**src/rtl/seq_detect_scheduler.sv**
```systemverilog
// Round-robin shared "101" overlapping Mealy detector with per-channel saved context,
// a tagged registered match result and saturating per-channel match counters.
module seq_detect_scheduler #(
    parameter int unsigned NCH   = 4,
    parameter int unsigned CNT_W = 8,
    localparam int unsigned CH_W = $clog2(NCH)
) (
    input  logic                 clk,
    input  logic                 reset,
    input  logic [NCH-1:0]       in_valid,
    input  logic [NCH-1:0]       in_bit,
    output logic [NCH-1:0]       in_ready,
    input  logic [NCH-1:0]       clr_cnt,
    output logic                 det_valid,
    output logic [CH_W-1:0]      det_ch,
    output logic                 det_match,
    output logic [NCH*CNT_W-1:0] match_cnt
);

    typedef enum logic [1:0] {
        StS0 = 2'd0,
        StS1 = 2'd1,
        StS2 = 2'd2
    } ctx_e;

    ctx_e             ctx_q [NCH];
    logic [CNT_W-1:0] cnt_q [NCH];
    logic [CH_W-1:0]  ptr_q, ptr_d;

    logic [CH_W-1:0]  idx;
    logic [CH_W-1:0]  grant;
    logic             found;
    ctx_e             cur_ctx, nxt_ctx;
    logic             gbit;
    logic             match;

    // Cyclic first-valid search starting at the priority pointer.
    always_comb begin
        idx      = '0;
        grant    = '0;
        found    = 1'b0;
        in_ready = '0;
        for (int k = 0; k < int'(NCH); k++) begin
            idx = CH_W'((32'(ptr_q) + 32'(k)) % NCH);
            if (!found && in_valid[idx]) begin
                found = 1'b1;
                grant = idx;
            end
        end
        if (found) begin
            in_ready[grant] = 1'b1;
        end
    end

    always_comb begin
        cur_ctx = ctx_q[grant];
        gbit    = in_bit[grant];
        nxt_ctx = StS0;
        match   = 1'b0;
        unique case (cur_ctx)
            StS0: nxt_ctx = gbit ? StS1 : StS0;
            StS1: nxt_ctx = gbit ? StS1 : StS2;
            StS2: begin
                nxt_ctx = gbit ? StS1 : StS0;
                match   = gbit;
            end
            default: nxt_ctx = StS0;
        endcase
        ptr_d = ptr_q;
        if (found) begin
            ptr_d = (grant == CH_W'(NCH - 1)) ? '0 : grant + 1'b1;
        end
    end

    always_ff @(posedge clk) begin
        if (reset) begin
            ptr_q     <= '0;
            det_valid <= 1'b0;
            det_ch    <= '0;
            det_match <= 1'b0;
            for (int i = 0; i < int'(NCH); i++) begin
                ctx_q[i] <= StS0;
                cnt_q[i] <= '0;
            end
        end else begin
            ptr_q     <= ptr_d;
            det_valid <= found;
            det_match <= found & match;
            if (found) begin
                det_ch        <= grant;
                ctx_q[grant]  <= nxt_ctx;
            end
            // A clear on a channel takes priority over a simultaneous increment.
            for (int i = 0; i < int'(NCH); i++) begin
                if (clr_cnt[i]) begin
                    cnt_q[i] <= '0;
                end else if (found && match && grant == CH_W'(i) &&
                             cnt_q[i] != {CNT_W{1'b1}}) begin
                    cnt_q[i] <= cnt_q[i] + 1'b1;
                end
            end
        end
    end

    for (genvar i = 0; i < int'(NCH); i++) begin : g_cnt_out
        assign match_cnt[i*CNT_W +: CNT_W] = cnt_q[i];
    end

endmodule

```
**config.mk**
```make
export PLATFORM = ihp-sg13g2
export DESIGN_NAME = seq_detect_scheduler
export DESIGN_NICKNAME = d
export VERILOG_FILES = /design/src/rtl/seq_detect_scheduler.sv
export SDC_FILE = /design/constraint.sdc
export NUM_CORES = 1
export LEC_CHECK = 0
export BUFFER_PORTS_ARGS = -buffer_cell sg13g2_buf_2
export CAP_MARGIN = 20
export CORE_AREA = 20 20 135 138
export CTS_BUF_LIST = sg13g2_buf_8
export DETAILED_ROUTE_END_ITERATION = 6
export DIE_AREA = 0 0 155 158
export SYNTH_ARGS = -nofsm -noshare
export SYNTH_HDL_FRONTEND = slang
export SYNTH_SLANG_ARGS = --single-unit
```
**constraint.sdc**
```tcl
create_clock -name clk -period 2.5 [get_ports clk]
set_input_delay 0.375 -clock clk [delete_from_list [all_inputs] [get_ports clk]]
set_output_delay 0.375 -clock clk [all_outputs]
set_load 0.02 [all_outputs]
```
==> flow_summary.ini, run 1 <==
[status]
status = completed

[power]
power_switching_share_pct = 18.4
p_total_mw = 1.66
p_int_mw = 1.35
peakVddDrop_uv = 3100
power_density_nw_per_um2 = 271
power_frac_seq_pct = 62.0
p_leak_nw = 452
power_switching_mw = 0.305
comb_power_share_pct = 10.9
clkPwrFrac_pct = 27.2

[clock_tree]
htreeDepth = 3
ctsResizeCount = 0
cts_tree = done
clockBufferDepth = 2
clock_latency_ns = 0.17
cts_root_buffer = buf_8
cts.sinks = 46
cts_buffers = 9
postCtsSetupBuffers = 0
cts.clk_slew.worst_paths_ns = 0.03
postCtsHoldBufs = 0

[finish]
final_util_pct = 46.9
drive_above_1_share_pct = 15.2
final_cell_mix = buf_2 (55), dfrbpq_1 (46), tiehi (46)
syn_to_final_growth_pct = 19.0
finalInstanceArea_um2 = 6100
final_nets = 448
diodes = 0
final_common_cell = buf_2

[yosys]
synth_warnings = 1
syn_area_per_cell_um2 = 15.8
netlist_area_um2 = 5130
synth_cells = 325
synth.yosys.seq_area_share_pct = 43.9
synth.distinct_cells = 27
synth_seq_cells = 46

[global_routing]
overflow = 0
antenna_found_initial = 0
grt_pass1_vias = 2584
grt_usage_pct = 5.96
grt_max_degree = 9
grt_pass1_wl_um = 16400

[detailed_routing]
drtPass1Iterations = 4
drtIter0Drc = 123
ant_nets = 0
drt-wirelength-per-cell_um = 23.6
viasPerCell = 5.69
wl_um = 10200
drc = 0
vias = 2469

[placement]
pre_cts_slack_ns = 0.371
gp_congestion = 0.506
port_buffers = 53
hpwl_um = 8210
dpl_cell_area_um2 = 5880

[critical_path]
reg2reg_depth = 10
r2r-start = ptr_q[1]
worstSetupPathType = flip-flop to flip-flop
worstPathArrival_ns = 2.01
crit_required_ns = 2.56
endpoint_kind = flip-flop
r2r_slack_ns = 0.55
r2r-end = cnt_q[3][4]
path_max_fanout = 8
cp-start-kind = flip-flop

[hold_path]
hold_depth = 2
worstHoldStart = det_ch[0]
hold_class = flip-flop to flip-flop
whs_endpoint = det_ch[0]

[die]
dieArea_um2 = 24500
die_w_um = 155
num_tap_cells = 0
fp.dieH_um = 158
core_area_um2 = 13000
start_util_pct = 39.4
num_io_pins = 54
fp-row-count = 30

[sta]
setup_viol = 0
max_slew_margin_pct = 84.4
fmax_mhz = 512
hold_viol_final = 0
layout_setup_ws_ns = 0.548
finalCritPeriodShare_pct = 78.1
finalSetupTns_ns = 0
fin_crit_ns = 1.95
fin_skew_ns = 0.00302
fanout_violations = 0
tightestPinTransition_ns = 0.391
grt_setup_unrepaired = false
slew_violations = 0

[run]
maxCapViolations = 0
metrics by stage:
step           hold WS, ns  std cells
3_5_place_dp         0.299        423
3_3_place_gp         0.292        423
6_report             0.298        434
4_1_cts              0.307        434
5_1_grt              0.331        434
2_1_floorplan        0.299        370
how the worst max path moves through the flow:
| stage | depth (start not counted) | to | from |
|---|---|---|---|
| final | 10 | cnt_q[3][4] | ptr_q[1] |
| after detailed placement | 8 | cnt_q[3][4] | in_valid[2] |
| after CTS | 7 | cnt_q[3][4] | ptr_q[0] |
| after global routing | 8 | cnt_q[3][2] | ptr_q[1] |
| after floorplan | 9 | cnt_q[2][3] | in_valid[2] |
| after global placement | 8 | cnt_q[3][4] | in_valid[0] |
critical path, cell delays in order (launching register included):
cell,delay (ns)
dfrbpq_1,0.21
buf_1,0.17
inv_1,0.13
o21ai_1,0.08
nand3_1,0.17
mux4_1,0.28
and2_1,0.18
buf_2,0.14
buf_1,0.18
and3_1,0.16
mux2_1,0.15
final cells by class:
class	count	area (um^2)
flip-flops and latches	46	2250
tie cells	46	334
inverters	19	103
fillers	817	6910
clock buffers	9	212
repair buffers	71	615
clock inverters	2	10.9
multi-input cells	241	2570
state kept, by name, indices dropped and copies added (netlist names):
signal / flops
cnt_q: 32
ctx_q: 8
det_ch: 2
det_match: 1
det_valid: 1
ptr_q: 2
synthesized netlist by cell type:
cell type	n	area (um^2)
or2_1	7	63.5
a21o_1	12	152
buf_8	2	47.2
nand3b_1	2	25.4
tiehi	1	7.26
nor3_1	5	45.4
nand2b_1	4	36.3
buf_4	3	43.5
nand4_1	12	131
inv_1	19	103
nor4_1	3	32.7
dfrbpq_1	46	2250
nand3_1	29	263
mux4_1	3	114
buf_2	4	36.3
nor2_1	32	232
o21ai_1	8	72.6
and4_1	11	160
a21oi_1	31	281
and3_1	5	63.5
a221oi_1	3	43.5
a21oi_2	2	29.0
mux2_1	22	399
buf_1	9	65.3
nor2b_1	8	72.6
nand2_1	13	94.3
and2_1	29	263
layer usage:
layer   wire (um)  GRT usage, %  part of all wire [%]  up-vias
Metal3       4390          9.20                    43       45
Metal5          0             0                     0        -
Metal1          -             -                     -     1351
Metal4        216             0                   2.1        0
Metal2       5640          15.5                    55     1073
power by group through the flow:
| stage | logic [mW] | clock network [mW] | registers (mW) |
|---|---|---|---|
| CTS | 0.180 | 0.459 | 1.03 |
| detailed placement | 0.179 | 0 | 1.04 |
| global route | 0.201 | 0.486 | 1.03 |
| floorplan | 0.132 | 0 | 1.03 |
| finish | 0.180 | 0.450 | 1.03 |
| global placement | 0.178 | 0 | 1.04 |
cells by family (layout without fill, tap and decap cells):
family          after synthesis  count (layout)  synth area share, %
simple gates                160             160                 28.9
compound gates               56              56                 11.3
flops                        46              46                 43.9
buf+inv                      37             101                 5.76
mux                          25              25                 10.0
other cells                   1              46                0.141
Note: power is estimated with default switching activity, not from simulation.
==> run 2: changes to the inputs <==
==> constraint.sdc (replaced) <==
create_clock -name clk -period 1.9 [get_ports clk]
set_input_delay 0.285 -clock clk [delete_from_list [all_inputs] [get_ports clk]]
set_output_delay 0.285 -clock clk [all_outputs]
set_load 0.02 [all_outputs]
==> run 2 against run 1 <==
Compared with the run above:
- core utilization rose by 0.82 points
- clock skew rose by 0.00065 ns
- setup slack got worse by 0.35 ns
- non-clock buffer count rose by 5
- die area did not move
- design area rose by 1.8%
- sequential cell count did not move
- critical path type unchanged
- largest cell class unchanged
==> flow_summary.ini, run 2 (synthesis gave the netlist of run 1 again) <==
[critical_path]
endpoint_kind = flip-flop
cp_top_family = buffers and inverters
path_max_fanout = 8
critPathLaunch = ptr_q[0]
critPathMaxStageDelay_ns = 0.23
worstSetupPathDepth = 10
reg2reg_depth = 10
crit_path_frequent_cell = buf_2
r2r-start = ptr_q[0]
path_cells = inv_1 -> a221oi_1 -> buf_2 -> nand3b_1 -> nand4_1 -> buf_2 -> buf_1 -> a21oi_2 -> and4_1 -> mux2_1
worstPathArrival_ns = 1.75
cp_slowest_cell = dfrbpq_1
critical_path_buf_inv_count = 4
r2r_slack_ns = 0.20
cp-start-kind = flip-flop
worstSetupPathType = flip-flop to flip-flop
crit_required_ns = 1.95

[run]
maxCapViolations = 0

[finish]
final_nets = 453
seq_area_um2 = 2250
syn_to_final_growth_pct = 21.0
final_cell_mix = buf_2 (58), dfrbpq_1 (46), tiehi (46)
final_util_pct = 47.7
regMostFlops = cnt_q
diodes = 0
nFillCells = 809
largest_register_ffs = 32
final_common_cell = buf_2
multi_input_area_um2 = 2570
drive_above_1_share_pct = 16.6
top_regs = cnt_q: 32 flops, ctx_q: 8 flops

[die]
fp.dieH_um = 158
num_tap_cells = 0
start_util_pct = 39.4
dieArea_um2 = 24500
core_area_um2 = 13000
num_io_pins = 54
die_w_um = 155
fp-row-count = 30

[global_routing]
antenna_found_initial = 0
grt_usage_pct = 5.77
grt_pass1_wl_um = 15900
grt_pass1_vias = 2559
grt_max_degree = 9
overflow = 0

[power]
power_switching_mw = 0.402
clkPwrFrac_pct = 26.9
power_frac_seq_pct = 61.7
power_density_nw_per_um2 = 353
p_total_mw = 2.19
comb_power_share_pct = 11.4
p_leak_nw = 447
peakVddDrop_uv = 2590
power_switching_share_pct = 18.3
p_int_mw = 1.79

[sta]
grt_setup_unrepaired = false
setup_viol = 0
finalSetupTns_ns = 0
finalCritPeriodShare_pct = 89.5
fmax_mhz = 588
max_slew_margin_pct = 89.2
hold_viol_final = 0
tightestPinTransition_ns = 0.271
fanout_violations = 0
slew_violations = 0
fin_skew_ns = 0.00367
fin_crit_ns = 1.70
holdWs_ns = 0.300

[hold_path]
hold_depth = 2
worstHoldStart = det_ch[0]
hold_class = flip-flop to flip-flop

[clock_tree]
clockBufferDepth = 2
clock_latency_ns = 0.17
cts_tree = done
cts.sinks = 46
htreeDepth = 3
ctsResizeCount = 0
cts_root_buffer = buf_8
cts.clk_slew.worst_paths_ns = 0.03
cts_buffers = 9

[detailed_routing]
metal3_length_um = 4280
wl_metal4_um = 329
vias = 2503
drtPass1Iterations = 4
metal2Wirelength_um = 5450
drc = 0
drtIter0Drc = 140
drt-wirelength-per-cell_um = 22.9
wl_um = 10100
ant_nets = 0
viasPerCell = 5.70

[placement]
gp_congestion = 0.502
port_buffers = 53
hpwl_um = 8230

[status]
status = completed
-- run 2: cell count changes in the layout (fill, tap and decap cells not counted) --
cell	delta
buf_2	+3
buf_8	+4
buf_1	-2
-- run 2: area by class of cell --
type,count,share of cell area [%]
clock buffer,9,3.42
tie,46,5.38
sequential,46,36.3
multi-input combinational,241,41.5
timing repair buffer,76,11.6
clock inverter,2,0.175
inverter,19,1.67
-- run 2: metal layers --
layer	part of all wire, %	track usage (%)	vias to the layer above
Metal1	-	-	1364
Metal3	43	8.84	48
Metal5	0	0	-
Metal2	54	14.9	1091
Metal4	3.3	0.155	0
-- run 2: path summary, 6_finish.rpt --
kind	endpoint
worst max register to register	cnt_q[0][3]
worst min-delay path	det_ch[0]
worst min register to register	det_ch[0]
worst max-delay path	cnt_q[0][3]
-- run 2: through the flow --
| step | instances | setup slack, ns | cell area (um^2) |
|---|---|---|---|
| floorplan | 370 | 0.247 | 5460 |
| global placement | 427 | 0.0757 | 5980 |
| detailed placement | 427 | 0.0314 | 5980 |
| CTS | 438 | 0.121 | 6200 |
| global route | 439 | 0.0435 | 6210 |
| finish | 439 | 0.200 | 6210 |
-- run 2: worst register-to-register path, stage delays in order, from the launching register on --
cell and delay (ns):
dfrbpq_1 0.23, inv_1 0.10, a221oi_1 0.17, buf_2 0.13, nand3b_1 0.08, nand4_1 0.12, buf_2 0.15, buf_1 0.13
a21oi_2 0.12, and4_1 0.19, mux2_1 0.16
-- run 2: power by group through the flow --
stage	clock (mW)	combinational, mW	sequential, mW
after global placement	0	0.244	1.36
after CTS	0.610	0.248	1.35
after global routing	0.642	0.276	1.35
after floorplan	0	0.174	1.36
final	0.591	0.249	1.35
after detailed placement	0	0.248	1.36
-- run 2: what timing repair did --
item | 4_1_cts | 5_1_grt
setup buffers | 0 | 1
hold buffers | 0 | 0
setup endpoints to repair | 0 | 8
endpoints found under the hold margin | 0 | 0
